**src/rtl/uart_pkg.sv**
```systemverilog
// Shared types and constants for the word-wide UART transmitter.
// Define PARITY_EN to add an even-parity bit to every byte frame.
package uart_pkg;

  localparam int unsigned DATA_BITS       = 8;
  localparam int unsigned BYTES_PER_WORD  = 4;
  localparam int unsigned CLK_DIV_DEFAULT = 5;

`ifdef PARITY_EN
  localparam int unsigned FRAME_BITS = DATA_BITS + 3;

  typedef enum logic [2:0] {
    IDLE   = 3'd0,
    START  = 3'd1,
    DATA   = 3'd2,
    PARITY = 3'd3,
    STOP   = 3'd4
  } txState_e;
`else
  localparam int unsigned FRAME_BITS = DATA_BITS + 2;

  typedef enum logic [2:0] {
    IDLE  = 3'd0,
    START = 3'd1,
    DATA  = 3'd2,
    STOP  = 3'd4
  } txState_e;
`endif

  localparam int unsigned WORD_BITS = FRAME_BITS * BYTES_PER_WORD;

  // Even parity: the extra bit makes the count of ones in the frame payload even.
  function automatic logic evenParity(input logic [DATA_BITS-1:0] payload);
    return ^payload;
  endfunction

endpackage

```
**src/rtl/clock_divider.sv**
```systemverilog
// Bit-rate generator: a square wave toggling every CLK_DIV clocks, plus a
// one-cycle tick coinciding with each rising edge of that wave.
module clock_divider
  import uart_pkg::*;
#(
  parameter int unsigned CLK_DIV = CLK_DIV_DEFAULT
) (
  input  logic clock,
  input  logic rst,
  input  logic enable,
  output logic bit_clock,
  output logic bit_tick
);

  localparam logic [15:0] LAST_COUNT = 16'(CLK_DIV - 1);

  logic [15:0] count_q, count_d;
  logic        bitClock_q, bitClock_d;
  logic        wrap;

  // When stopped the divider parks at zero so the first tick after a
  // request always lands exactly CLK_DIV clocks later.
  always_comb begin
    wrap       = enable && (count_q == LAST_COUNT);
    count_d    = '0;
    bitClock_d = 1'b0;
    if (enable) begin
      count_d    = wrap ? 16'd0 : count_q + 16'd1;
      bitClock_d = wrap ? ~bitClock_q : bitClock_q;
    end
  end

  always_ff @(posedge clock or posedge rst) begin
    if (rst) begin
      count_q    <= '0;
      bitClock_q <= 1'b0;
    end else begin
      count_q    <= count_d;
      bitClock_q <= bitClock_d;
    end
  end

  assign bit_clock = bitClock_q;
  assign bit_tick  = wrap && !bitClock_q;

endmodule

```
**src/rtl/shift_register_tx.sv**
```systemverilog
// Sends a 32-bit word as four LSB-first UART byte frames, low byte first.
// Define PARITY_EN to add an even-parity bit after each byte's data bits.
module shift_register_tx
  import uart_pkg::*;
#(
  parameter int unsigned CLK_DIV = CLK_DIV_DEFAULT
) (
  input  logic        clock,
  input  logic        rst,
  input  logic        enable,
  input  logic [31:0] data_in,
  output logic        tx_serial,
  output logic        tx_complete,
  output logic        bit_clock
);

  localparam logic [2:0] LAST_BIT  = 3'(DATA_BITS - 1);
  localparam logic [1:0] LAST_BYTE = 2'(BYTES_PER_WORD - 1);

  txState_e       state_q, state_d;
  logic [31:0]    word_q, word_d;
  logic [2:0]     bitIdx_q, bitIdx_d;
  logic [1:0]     byteIdx_q, byteIdx_d;
  logic           txSerial_q, txSerial_d;
  logic           txComplete_q, txComplete_d;
  logic [DATA_BITS-1:0] curByte;
  logic           divRun;
  logic           bitTick;

  // Keep the divider running through a whole word even if enable drops.
  assign divRun = enable || (state_q != IDLE);

  clock_divider #(
    .CLK_DIV (CLK_DIV)
  ) u_divider (
    .clock     (clock),
    .rst       (rst),
    .enable    (divRun),
    .bit_clock (bit_clock),
    .bit_tick  (bitTick)
  );

  assign curByte = word_q[{byteIdx_q, 3'b000} +: DATA_BITS];

  always_comb begin
    state_d      = state_q;
    word_d       = word_q;
    bitIdx_d     = bitIdx_q;
    byteIdx_d    = byteIdx_q;
    txSerial_d   = txSerial_q;
    txComplete_d = txComplete_q;

    if (bitTick) begin
      unique case (state_q)
        IDLE: begin
          if (enable) begin
            word_d       = data_in;
            bitIdx_d     = '0;
            byteIdx_d    = '0;
            txSerial_d   = 1'b0;
            txComplete_d = 1'b0;
            state_d      = START;
          end
        end

        // Also ends the one-bit-period completion pulse of a back-to-back word.
        START: begin
          txComplete_d = 1'b0;
          bitIdx_d     = '0;
          txSerial_d   = curByte[0];
          state_d      = DATA;
        end

        DATA: begin
          if (bitIdx_q == LAST_BIT) begin
            bitIdx_d = '0;
`ifdef PARITY_EN
            txSerial_d = evenParity(curByte);
            state_d    = PARITY;
`else
            txSerial_d = 1'b1;
            state_d    = STOP;
`endif
          end else begin
            bitIdx_d   = bitIdx_q + 3'd1;
            txSerial_d = curByte[bitIdx_q + 3'd1];
          end
        end

`ifdef PARITY_EN
        PARITY: begin
          txSerial_d = 1'b1;
          state_d    = STOP;
        end
`endif

        STOP: begin
          if (byteIdx_q == LAST_BYTE) begin
            txComplete_d = 1'b1;
            byteIdx_d    = '0;
            if (enable) begin
              word_d     = data_in;
              txSerial_d = 1'b0;
              state_d    = START;
            end else begin
              txSerial_d = 1'b1;
              state_d    = IDLE;
            end
          end else begin
            byteIdx_d  = byteIdx_q + 2'd1;
            txSerial_d = 1'b0;
            state_d    = START;
          end
        end

        default: begin
          txSerial_d   = 1'b1;
          txComplete_d = 1'b1;
          state_d      = IDLE;
        end
      endcase
    end
  end

  always_ff @(posedge clock or posedge rst) begin
    if (rst) begin
      state_q      <= IDLE;
      word_q       <= '0;
      bitIdx_q     <= '0;
      byteIdx_q    <= '0;
      txSerial_q   <= 1'b1;
      txComplete_q <= 1'b1;
    end else begin
      state_q      <= state_d;
      word_q       <= word_d;
      bitIdx_q     <= bitIdx_d;
      byteIdx_q    <= byteIdx_d;
      txSerial_q   <= txSerial_d;
      txComplete_q <= txComplete_d;
    end
  end

  assign tx_serial   = txSerial_q;
  assign tx_complete = txComplete_q;

endmodule

```
**config.mk**
```make
export PLATFORM = asap7
export DESIGN_NAME = shift_register_tx
export DESIGN_NICKNAME = d
export VERILOG_FILES = /design/src/rtl/uart_pkg.sv /design/src/rtl/clock_divider.sv /design/src/rtl/shift_register_tx.sv
export SDC_FILE = /design/constraint.sdc
export NUM_CORES = 1
export LEC_CHECK = 0
export BUFFER_PORTS_ARGS = -buffer_cell BUFx3_ASAP7_75t_R
export CORE_MARGIN = 1
export CORE_UTILIZATION = 30
export CORNER = TC
export CTS_CLUSTER_DIAMETER = 40
export DETAILED_ROUTE_END_ITERATION = 6
export GPL_TIMING_DRIVEN = 0
export PLACE_DENSITY = 0.53
export SLEW_MARGIN = 20
export SYNTH_ARGS = -nofsm -noshare
export SYNTH_HDL_FRONTEND = slang
export SYNTH_SLANG_ARGS = --single-unit
```
**constraint.sdc**
```tcl
# times in ps, capacitances in fF
create_clock -name clock -period 310 [get_ports clock]
set_input_delay 62 -clock clock [delete_from_list [all_inputs] [get_ports clock]]
set_output_delay 62 -clock clock [all_outputs]
set_load 1 [all_outputs]
```
**After elaboration in Yosys (flattened, before gate mapping)**

Index checks and enable logic that the tools add are counted.

- Shift-type cells: 1
- Equal/unequal tests: 10
- Multiplexer cells: 27
- Reductions and logical operators: 14
- Bitwise logic cells: 2
- $lt $le $gt $ge: 1
- Divide/modulo/power cells: 0
- Multipliers: 0
- $add $sub $neg: 3

Operators with widths:

| operator | count |
|---|---|
| 32-bit two-way mux | 2 |
| 32-bit one-hot mux with 2 select lines | 1 |
| 16-bit two-way mux | 2 |
| 32-bit by 6-bit variable part select with 8-bit output | 1 |
| 16-bit by 1-bit adder with 16-bit output, second input constant | 1 |
| 16-bit by 3-bit equality test with 1-bit output, second input constant | 1 |
| 3-bit two-way mux | 5 |
| 3-bit one-hot mux with 4 select lines | 1 |
| 3-bit AND reduction | 4 |
| 1-bit two-way mux | 9 |
| 3-bit one-hot mux with 3 select lines | 1 |
| 2-bit inequality test, second input constant | 4 |
| 1-bit one-hot mux with 4 select lines | 2 |
| 3-bit equality test, second input constant | 2 |
| 3-bit nonzero test | 2 |
| 3-bit by 4-bit less-than comparator with 1-bit output, second input constant | 1 |
| 2-bit two-way mux | 2 |
| 2-bit one-hot mux with 2 select lines | 1 |
| 4-bit AND reduction | 1 |
| 3-bit by 1-bit adder with 3-bit output, second input constant | 1 |
| 1-bit binary-select mux with 3-bit select | 1 |
| 3-bit by 1-bit equality test with 1-bit output, second input constant | 1 |
| 3-bit by 2-bit equality test with 1-bit output, second input constant | 1 |
| 3-bit logical NOT | 1 |
| 8 further kinds | 10 |

- Memory bits (writable): 0
- Output and inout bits: 3
- Bits in read-only memories: 0
- Latch bits: 0
- Flip-flop bits (word level): 59
- Memories kept: 0
- Input port bits: 35
- Word-level logic and storage cells: 66

**Logic depth before layout (Yosys ltp)**

Gate-level depths: netlist of the first run.

- Depth after elaboration: 5
- Mapped depth: 8
- Gate-level depth less buffers: 6

**Modules after synthesis**

Synthesis of the first run repeated with hierarchy kept, for this count alone.

- Cell total of the unflattened synthesis: 320
- Area, all modules: 47.968 um^2

By module, submodules not included:

| module | sequential area each (um^2) | instances | area each (um^2) | cells each |
|---|---|---|---|---|
| shift_register_tx | 15.921 | 1 | 34.802 | 235 |
| clock_divider | 6.444 | 1 | 13.166 | 85 |

**Least setup slack after synthesis of the first run**

Ideal clock, no wire load.

- Path kind: register -> register
- Start point: register u_divider.count_q[0]
- End point: register u_divider.count_q[15]
- Slack: -26.1 ps
- Period minus slack after synthesis: 336.1 ps
- Buffers on the path: 0
- Required time: 291.5 ps
- Setup time: 18.5 ps
- Cell stages (with the launch flop): 7
- Arrival: 317.6 ps
- Cell sequence: DFFASRHQNx1 OR5x1 OR4x1 OR3x1 OR3x1 XOR2x2 AND2x4

- Word-level cells in the longest chain between the ends: 4
- Elaborated cells on any way between the ends: 5
- Classes of those cells: add/sub: 1; eq/ne: 1; mux: 2; reduce/logical: 1

RTL lines:

| item | RTL line | RTL |
|---|---|---|
| start, declared | clock_divider.sv:17 | `logic [15:0] count_q, count_d;` |
| start signal, assigned | clock_divider.sv:38 | `count_q <= count_d;` |
| parallel branches: the longest is 2 deep, another holds 16-bit by 1-bit adder with 16-bit output | -- |  |
| 16-bit two-way mux * | clock_divider.sv:28 | `count_d = wrap ? 16'd0 : count_q + 16'd1;` |
| 16-bit two-way mux * | clock_divider.sv:27 | `if (enable) begin` |
| named net u_divider.count_d[15] | clock_divider.sv:17 |  |

Mark *: on every way through the listed nets, which the timed path passes.
A chain may end at the register's enable or synchronous reset.

**Worst setup path after layout of the first run**

- Start point: register u_divider.count_q[7]
- End point: register u_divider.count_q[15]

The elaborated chain is that of the path after synthesis.

==> impl_metrics.json, run 1 <==
{
  "outcome": "finished, violations left",
  "violations": "negative setup slack",
  "cts_tree": "built",
  "setup_violations": 7,
  "ir_drop_mv": 3.212,
  "drt-initial-drc-count": 61,
  "grt_pass1_wl_um": 1504,
  "routedWlPerCell_um": 1.727,
  "power_uw": 1112,
  "overflow": 0,
  "postSynth.asyncResetShare_pct": 100.0,
  "synth.area.top_cells": "DFFASRHQNx1 49%, NAND2x1 9.2%, OA21x2 7.3%",
  "gp_congestion": 0.5293,
  "end_kind": "flip-flop",
  "die_x_um": 14.36,
  "cts_sinks": 59,
  "area_growth_pct": 27.54,
  "synth_comb_area_leader": "simple AND/OR/NAND/NOR gates",
  "critPathArrivalTime_ps": 359,
  "hold_buffers": 0,
  "io_buffer_count": 37,
  "root_buffer": "BUFx4",
  "cts_inserted_buffers": 9,
  "critPathKind": "reg2reg",
  "netlist_area_um2": 45.84,
  "cp_cell_sequence": "OR4x1, OR4x1, OR3x1, OR3x1, XOR2x2, AND2x4",
  "postRouteAntennaNets": 0,
  "netlist-cell-type-count": 32,
  "rows": 45,
  "synth_top_area_share_pct": 48.79,
  "yosys_warnings": 1,
  "setup_ws_ps": -3.057,
  "grt.total_usage_pct": 5.749,
  "synth_common_cells": "59 x DFFASRHQNx1, 48 x NAND2x1, 33 x OA21x2",
  "crit_family": "simple AND/OR/NAND/NOR gates",
  "critPathSlowestCell": "DFFASRHQNx1",
  "worst_pin_slew_ps": 104.2,
  "start_util_pct": 30.64,
  "fin_crit_sh_pct": 101.0,
  "synth_fa_ha_area_share_pct": 0,
  "diodes": 0,
  "wirelength_um": 929,
  "synthFlopType": "DFFASRHQNx1",
  "skew_ps": 3.888,
  "fin_nets": 478,
  "cap_violations": 0,
  "crit_required_ps": 356,
  "slew-limit-headroom_pct": 67.44,
  "start_kind": "flip-flop",
  "io_pins": 38,
  "synth-seq-area-share_pct": 48.79,
  "critPathBufInv": 0,
  "clkTransAtPathRegs_ps": 20,
  "crit_fanout": 5,
  "grt_max_degree": 25,
  "max_stage_delay_ps": 78,
  "cts_max_level": 3,
  "dp_hpwl_um": 697,
  "vias": 3265,
  "synth.most_common_cell": "DFFASRHQNx1",
  "fin_crit_ps": 313.1,
  "die_area_um2": 206.2,
  "synth_compound_gate_area_share_pct": 21.09,
  "synthSimpleGateAreaFrac_pct": 23.12,
  "cts.path.max_buffers": 2,
  "firstDrtPassIters": 4,
  "avgSynthCellArea_um2": 0.1442,
  "ys_ff_latch": 59,
  "hold_violations": 0,
  "synth_xor_area_share_pct": 0.6997,
  "drc_errors": 0,
  "vias_per_cell": 6.069,
  "netlist_instances": 318,
  "synth_area_leader_cell": "DFFASRHQNx1",
  "layout-drive-gt1-share_pct": 36.16,
  "die_h_um": 14.36,
  "power_leakage_uw": 0.04227,
  "holdWs_ps": 16.51,
  "hold_class": "in2async",
  "clock_latency_ps": 63,
  "grt_pass1_vias": 3110,
  "fp.coreArea_um2": 149.6,
  "slew_violations": 0,
  "power_density_mw_per_mm2": 19030,
  "rsz0062_at_grt": "true",
  "max_freq_ghz": 3.194
}
[timing repair]
item                       4_1_cts  5_1_grt
resized for setup                8        7
setup buffers                   10        5
setup endpoints to repair       40       39
pin swaps                        8        4
gates cloned                     1        1
[placed cells by master, fill, tap and decap left out, types with 6 or more instances in the layout]
| cell type | synthesis | routed |
|---|---|---|
| DFFASRHQNx1 | 59 | 59 |
| TIEHIx1 | 1 | 59 |
| BUFx3 | 2 | 54 |
| NAND2x1 | 48 | 47 |
| OA21x2 | 33 | 33 |
| INVx1 | 31 | 30 |
| AO21x1 | 29 | 29 |
| AND3x1 | 21 | 20 |
| OA211x2 | 15 | 15 |
| BUFx2 | 16 | 13 |
| OR3x1 | 11 | 10 |
| BUFx4 | 0 | 9 |
| OR2x2 | 7 | 7 |
| NOR2x1 | 6 | 6 |
| OR4x1 | 6 | 6 |
[flip-flops by register name (all words and copies together), names as in the netlist]
signal / count
byteIdx_q: 2
word_q: 32
tx_complete: 1
tx_serial: 1
bitIdx_q: 3
state_q: 3
u_divider.count_q: 16
u_divider.bit_clock: 1
[final timing paths]
| path | from | endpoint | slack (ps) | cells after the start |
|---|---|---|---|---|
| max in group asynchronous | rst | tx_complete$_DFFE_PP1P_ | 205 | 3 |
| worst max-delay path | u_divider.count_q[7]$_DFF_PP0_ | u_divider.count_q[15]$_DFF_PP0_ | -3 | 6 |
| min in group clock | data_in[21] | word_q[21]$_DFFE_PP0P_ | 17 | 2 |
| worst max register to register | u_divider.count_q[7]$_DFF_PP0_ | u_divider.count_q[15]$_DFF_PP0_ | -3 | 6 |
| worst min register to register | bitIdx_q[2]$_DFFE_PP0P_ | bitIdx_q[2]$_DFFE_PP0P_ | 67 | 1 |
| worst min-delay path | rst | u_divider.count_q[9]$_DFF_PP0_ | 17 | 2 |
[area by class of cell]
cell class                      instances  area (µm²)
Inverter                               31       1.371
Fill cell                             775       91.13
Tie cell                               59       2.581
Tap cell                               90       2.624
Buffer                                 19       1.677
Multi-Input combinational cell        208       20.67
Clock buffer                           12       1.502
Sequential cell                        59       22.37
Timing Repair Buffer                   56       5.307
Clock inverter                          4      0.3645
[per-layer routing]
| layer | wire length, µm | vias up | part of all wire [%] | track usage, % |
|---|---|---|---|---|
| M1 | - | 1281 | - | - |
| M2 | 419 | 1810 | 45 | 14.00 |
| M3 | 409 | 143 | 44 | 9.766 |
| M4 | 59 | 31 | 6.4 | 1.656 |
| M5 | 41 | 0 | 4.4 | 3.074 |
| M6 | 0 | 0 | 0 | 0 |
| M7 | 0 | - | 0 | 0 |
[cell families (layout without fill, tap and decap cells)]
logic type	Yosys count	count (layout)
simple gates	114	114
compound gates	92	92
flops	59	59
buf+inv	50	122
xor+xnor	2	2
other cells	1	59
[report_power, final]
| part | leakage [µW] | switching [µW] | internal (µW) |
|---|---|---|---|
| Combinational | 0.0296 | 260 | 287 |
| Sequential | 0.0103 | 50.1 | 329 |
| Clock | 0.00236 | 90.5 | 96.1 |
| Total | 0.0423 | 401 | 712 |
[per-stage QoR]
stage | instances | util [%] | setup slack, ps | setup TNS, ps | area, µm²
final | 538 | 39.08 | -3.057 | -6.397 | 58.47
after global routing | 538 | 39.08 | -10.46 | -186.2 | 58.47
after CTS | 532 | 38.65 | -5.121 | -5.121 | 57.81
after detailed placement | 505 | 36.62 | -37.54 | -633.0 | 54.78
after global placement | 503 | 36.26 | -62.94 | -750.1 | 54.24
after floorplan | 376 | - | -22.38 | -23.59 | 48.38
Note: power is estimated with default switching activity, not from simulation.
==> run 2: changes to the inputs <==
Settings changed: PLACE_DENSITY 0.53 to 0.51.
Clock period 310 ps to 315 ps, I/O delays scaled along.
==> run 2 against run 1 <==
Against the previous run:
- die area unchanged
- the run now ends clean
- clock skew increased by 0.31 ps
- non-clock buffer count unchanged
- largest cell class unchanged
==> impl_metrics.json, run 2 (synthesis results as in run 1) <==
{
  "max_freq_ghz": 3.255,
  "outcome": "completed",
  "diodes": 0,
  "cts_tree": "built",
  "power_leakage_uw": 0.04268,
  "slew_violations": 0,
  "top_regs": "word_q (32), u_divider.count_q (16)",
  "rr_startpoint": "u_divider.count_q[3]$_DFF_PP0_",
  "hold_buffers": 0,
  "start_util_pct": 30.64,
  "cap_violations": 0,
  "dp_hpwl_um": 703.8,
  "vias_per_cell": 6.046,
  "cts_sinks": 59,
  "die_h_um": 14.36,
  "layout-drive-gt1-share_pct": 36.61,
  "dpl_cell_area_um2": 54.84,
  "crit_fanout": 5,
  "vias": 3253,
  "pre_cts_ws_ps": -33.77,
  "grt_max_degree": 22,
  "end_kind": "flip-flop",
  "hold_class": "in2async",
  "rsz0062_at_grt": "true",
  "drc_errors": 0,
  "ir_drop_mv": 2.871,
  "num-fill-cells": 769,
  "firstDrtPassIters": 3,
  "die_area_um2": 206.2,
  "grt_pass1_wl_um": 1554,
  "utilization_pct": 39.43,
  "top_register": "word_q",
  "drt-initial-drc-count": 99,
  "top_layer": "M5",
  "wl_m3_um": 416,
  "critPathKind": "reg2reg",
  "crit_required_ps": 361,
  "grt.total_usage_pct": 5.933,
  "hold_violations": 0,
  "skew_ps": 4.202,
  "finalInstanceArea_um2": 58.98,
  "r2r_setup_slack_ps": 8,
  "critPathArrivalTime_ps": 353,
  "fin_nets": 478,
  "clkTransAtPathRegs_ps": 21,
  "setup_ws_ps": 7.786,
  "worst_pin_slew_ps": 110.9,
  "io_pins": 38,
  "root_buffer": "BUFx4",
  "cts.path.max_buffers": 2,
  "r2r_end": "word_q[12]$_DFFE_PP0P_",
  "fp.coreArea_um2": 149.6,
  "start_kind": "flip-flop",
  "fin_crit_ps": 307.2,
  "cts_max_level": 3,
  "die_x_um": 14.36,
  "overflow": 0,
  "m4_length_um": 63,
  "routedWlPerCell_um": 1.764,
  "slew-limit-headroom_pct": 65.33,
  "io_buffer_count": 37,
  "reg2reg_depth": 7,
  "layout_common_cells": "59 x DFFASRHQNx1, 59 x TIEHIx1, 55 x BUFx3, 46 x NAND2x1, 33 x OA21x2",
  "gp_congestion": 0.5172,
  "power_density_mw_per_mm2": 18760,
  "grt_pass1_vias": 3126,
  "fin_crit_sh_pct": 97.53,
  "m2Wirelength_um": 430,
  "largest_register_ffs": 32,
  "clock_latency_ps": 62,
  "wirelength_um": 949,
  "rows": 45,
  "setup_violations": 0,
  "postRouteAntennaNets": 0,
  "cts_inserted_buffers": 9,
  "area_growth_pct": 28.66
}
-- run 2: cell types whose count changed in the layout (fill, tap and decap cells not counted), sizes merged --
cell | previous run | this run
BUF | 87 | 89
INV | 35 | 33
-- run 2: critical path: stages, from the launching register on --
cell,delay [ps]
DFFASRHQNx1,68
AND4x1,37
AND5x2,45
AND5x2,49
NAND2x2,19
BUFx2,34
NAND2x1,13
OA21x2,23
-- run 2: worst max path at each step --
stage | slack (ps) | to | cells past startpoint | startpoint
floorplan | -17 | u_divider.count_q[15]$_DFF_PP0_ | 6 | u_divider.count_q[1]$_DFF_PP0_
global placement | -63 | tx_complete$_DFFE_PP1P_ | 2 | rst
detailed placement | -34 | u_divider.count_q[15]$_DFF_PP0_ | 6 | u_divider.count_q[1]$_DFF_PP0_
CTS | 2 | tx_serial$_DFFE_PP1P_ | 8 | byteIdx_q[1]$_DFFE_PP0P_
global route | -0.9 | u_divider.count_q[10]$_DFF_PP0_ | 7 | u_divider.count_q[4]$_DFF_PP0_
finish | 8 | word_q[12]$_DFFE_PP0P_ | 7 | u_divider.count_q[3]$_DFF_PP0_
-- run 2: layout make-up --
type	instances	area, µm²	share of cell area [%]
buffer	18	1.604	2.719
clock buffer	14	1.750	2.967
clock inverter	2	0.1750	0.2967
inverter	31	1.371	2.324
multi-input combinational	208	21.07	35.72
sequential	59	22.37	37.92
tap	90	2.624	4.450
tie	59	2.581	4.376
timing repair buffer	57	5.438	9.221
-- run 2: stage by stage --
stage | TNS, ps | total power [µW] | instances | hold WS [ps]
final | 0 | 1107 | 538 | 18.37
after global routing | -1.462 | 1155 | 538 | 13.21
after CTS | 0 | 1098 | 529 | 16.85
after detailed placement | -447.6 | 894.6 | 505 | 67.22
after global placement | -574.5 | 891.3 | 503 | 66.72
after floorplan | -17.46 | 818.4 | 376 | 63.78
-- run 2: what timing repair did --
action | in CTS | in global routing
gates resized for setup | 5 | 5
setup buffers | 9 | 8
setup endpoints to repair | 37 | 36
pin swaps | 5 | 6
cloned | 0 | 1
-- run 2: routing by layer --
metal / up-vias / track usage, %
M5: 0 / 2.836
M4: 31 / 1.808
M1: 1281 / -
M6: 0 / 0
M7: - / 0
M2: 1821 / 14.49
M3: 120 / 10.20
-- run 2: power by group --
group	switching, µW	internal [µW]
clock network	84.4	105
registers	50.0	324
logic	259	284
total	393	713
==> run 3: changes to the inputs <==
Settings changed: PLACE_DENSITY 0.51 to 0.52.
Clock period 315 ps to 340 ps, I/O delays scaled along.
==> run 3 against run 2 <==
Against the previous run:
- total power decreased by 9.8%
- die area unchanged
- clock power decreased by 14%
- worst hold slack improved by 4.8 ps
- highest routed layer unchanged
==> impl_metrics.json, run 3 (synthesis results as in run 1) <==
{
  "outcome": "completed",
  "slew_violations": 0,
  "slew-limit-headroom_pct": 68.52,
  "firstDrtPassIters": 3,
  "power.internal_uw": 638.3,
  "io_pins": 38,
  "cts_resized": 0,
  "layout_common_cells": "59 x DFFASRHQNx1, 59 x TIEHIx1, 48 x NAND2x1, 45 x BUFx3, 33 x OA21x2",
  "postRouteAntennaNets": 0,
  "die_x_um": 14.36,
  "area_growth_pct": 24.52,
  "fin_crit_sh_pct": 96.80,
  "cp-endpoint": "u_divider.count_q[15]$_DFF_PP0_",
  "grt.total_usage_pct": 5.893,
  "holdWs_ps": 23.16,
  "setup_violations": 0,
  "cap_violations": 0,
  "clock_latency_ps": 63,
  "critPathArrivalTime_ps": 378,
  "dpl_cell_area_um2": 54.78,
  "top_register": "word_q",
  "power_frac_comb_pct": 48.9,
  "cts_inserted_buffers": 9,
  "power_density_mw_per_mm2": 17490,
  "worst_pin_slew_ps": 100.7,
  "reg2reg_depth": 6,
  "hold_class": "in2async",
  "clkTransAtPathRegs_ps": 22,
  "power_leakage_uw": 0.03908,
  "diodes": 0,
  "crit_required_ps": 389,
  "grt_max_degree": 25,
  "r2r_setup_slack_ps": 11,
  "gp_congestion": 0.5140,
  "drt-initial-drc-count": 54,
  "top_regs": "word_q (32), u_divider.count_q (16)",
  "drc_errors": 0,
  "end_kind": "flip-flop",
  "root_buffer": "BUFx4",
  "layout-drive-gt1-share_pct": 33.87,
  "finalInstanceArea_um2": 57.08,
  "ir_drop_mv": 2.682,
  "die_area_um2": 206.2,
  "rows": 45,
  "dp_hpwl_um": 701.5,
  "hold_buffers": 0,
  "rsz0062_at_grt": "false",
  "startpoint": "u_divider.count_q[4]$_DFF_PP0_",
  "r2r_end": "u_divider.count_q[15]$_DFF_PP0_",
  "start_util_pct": 30.64,
  "routedWlPerCell_um": 1.784,
  "grt_pass1_vias": 3117,
  "cts_sinks": 59,
  "cts_max_level": 3,
  "pwr-share-clk_pct": 16.3,
  "switchingPower_uw": 359.9,
  "vias": 3225,
  "start_kind": "flip-flop",
  "utilization_pct": 38.16,
  "critPathKind": "reg2reg",
  "overflow": 0,
  "largest_register_ffs": 32,
  "die_h_um": 14.36,
  "skew_ps": 4.361,
  "cts_tree": "built",
  "cts.path.max_buffers": 2,
  "fin_crit_ps": 329.1,
  "wirelength_um": 940,
  "crit_fanout": 4,
  "vias_per_cell": 6.120,
  "max_freq_ghz": 3.038,
  "fp.coreArea_um2": 149.6,
  "grt_pass1_wl_um": 1531,
  "fin_nets": 467,
  "io_buffer_count": 37,
  "seqPwrFrac_pct": 34.8,
  "hold_violations": 0,
  "sw_frac_of_total_pct": 36.05,
  "rr_startpoint": "u_divider.count_q[4]$_DFF_PP0_"
}
-- run 3: worst max-delay path: stages, from the launching register on --
cell and delay [ps]:
DFFASRHQNx1 70, OR5x1 56, OR4x1 52, OR3x1 44
OR3x1 37, XOR2x2 36, AND2x4 18
-- run 3: worst min path at each step --
| stage | startpoint | endpoint | slack [ps] |
|---|---|---|---|
| 2_1_floorplan | bitIdx_q[2]$_DFFE_PP0P_ | bitIdx_q[2]$_DFFE_PP0P_ | 64 |
| 3_3_place_gp | bitIdx_q[2]$_DFFE_PP0P_ | bitIdx_q[2]$_DFFE_PP0P_ | 67 |
| 3_5_place_dp | bitIdx_q[2]$_DFFE_PP0P_ | bitIdx_q[2]$_DFFE_PP0P_ | 68 |
| 4_1_cts | data_in[3] | word_q[3]$_DFFE_PP0P_ | 22 |
| 5_1_grt | data_in[3] | word_q[3]$_DFFE_PP0P_ | 19 |
| 6_report | rst | word_q[16]$_DFFE_PP0P_ | 23 |
-- run 3: final cells by class --
class	instances	area, µm²
Buffer	19	1.487
Sequential cell	59	22.37
Tie cell	59	2.581
Inverter	31	1.371
Clock inverter	3	0.2333
Fill cell	777	92.51
Tap cell	90	2.624
Timing Repair Buffer	45	4.287
Clock buffer	13	1.545
Multi-Input combinational cell	208	20.59
-- run 3: through the flow --
step	power [µW]	worst slack [ps]	TNS, ps	std cells
2_1_floorplan	758.2	3.853	0	376
3_3_place_gp	825.6	-38.98	-89.79	503
3_5_place_dp	829.1	-13.43	-13.43	505
4_1_cts	1002	2.199	0	526
5_1_grt	1041	2.368	0	527
6_report	998.2	10.88	0	527
-- run 3: power groups by stage --
stage / clock, µW / combinational, µW / sequential, µW
floorplan: 0 / 408 / 350
global placement: 0 / 467 / 359
detailed placement: 0 / 471 / 358
CTS: 167 / 488 / 348
global route: 174 / 515 / 352
finish: 163 / 488 / 347
-- run 3: timing repair --
| action | 4_1_cts | 5_1_grt |
|---|---|---|
| endpoints found under the hold margin | 0 | 0 |
| setup buffers | 5 | 1 |
| pin swaps | 2 | 1 |
| endpoints found under the setup margin | 1 | 15 |
-- run 3: per-layer routing --
| layer | GRT usage (%) | part of all wire [%] | wire length (µm) | vias to the layer above |
|---|---|---|---|---|
| M7 | 0 | 0 | 0 | - |
| M6 | 0 | 0 | 0 | 0 |
| M5 | 2.896 | 4.1 | 39 | 0 |
| M4 | 2.037 | 7.4 | 70 | 32 |
| M3 | 10.56 | 45 | 419 | 139 |
| M2 | 13.61 | 44 | 410 | 1795 |
| M1 | - | - | - | 1259 |
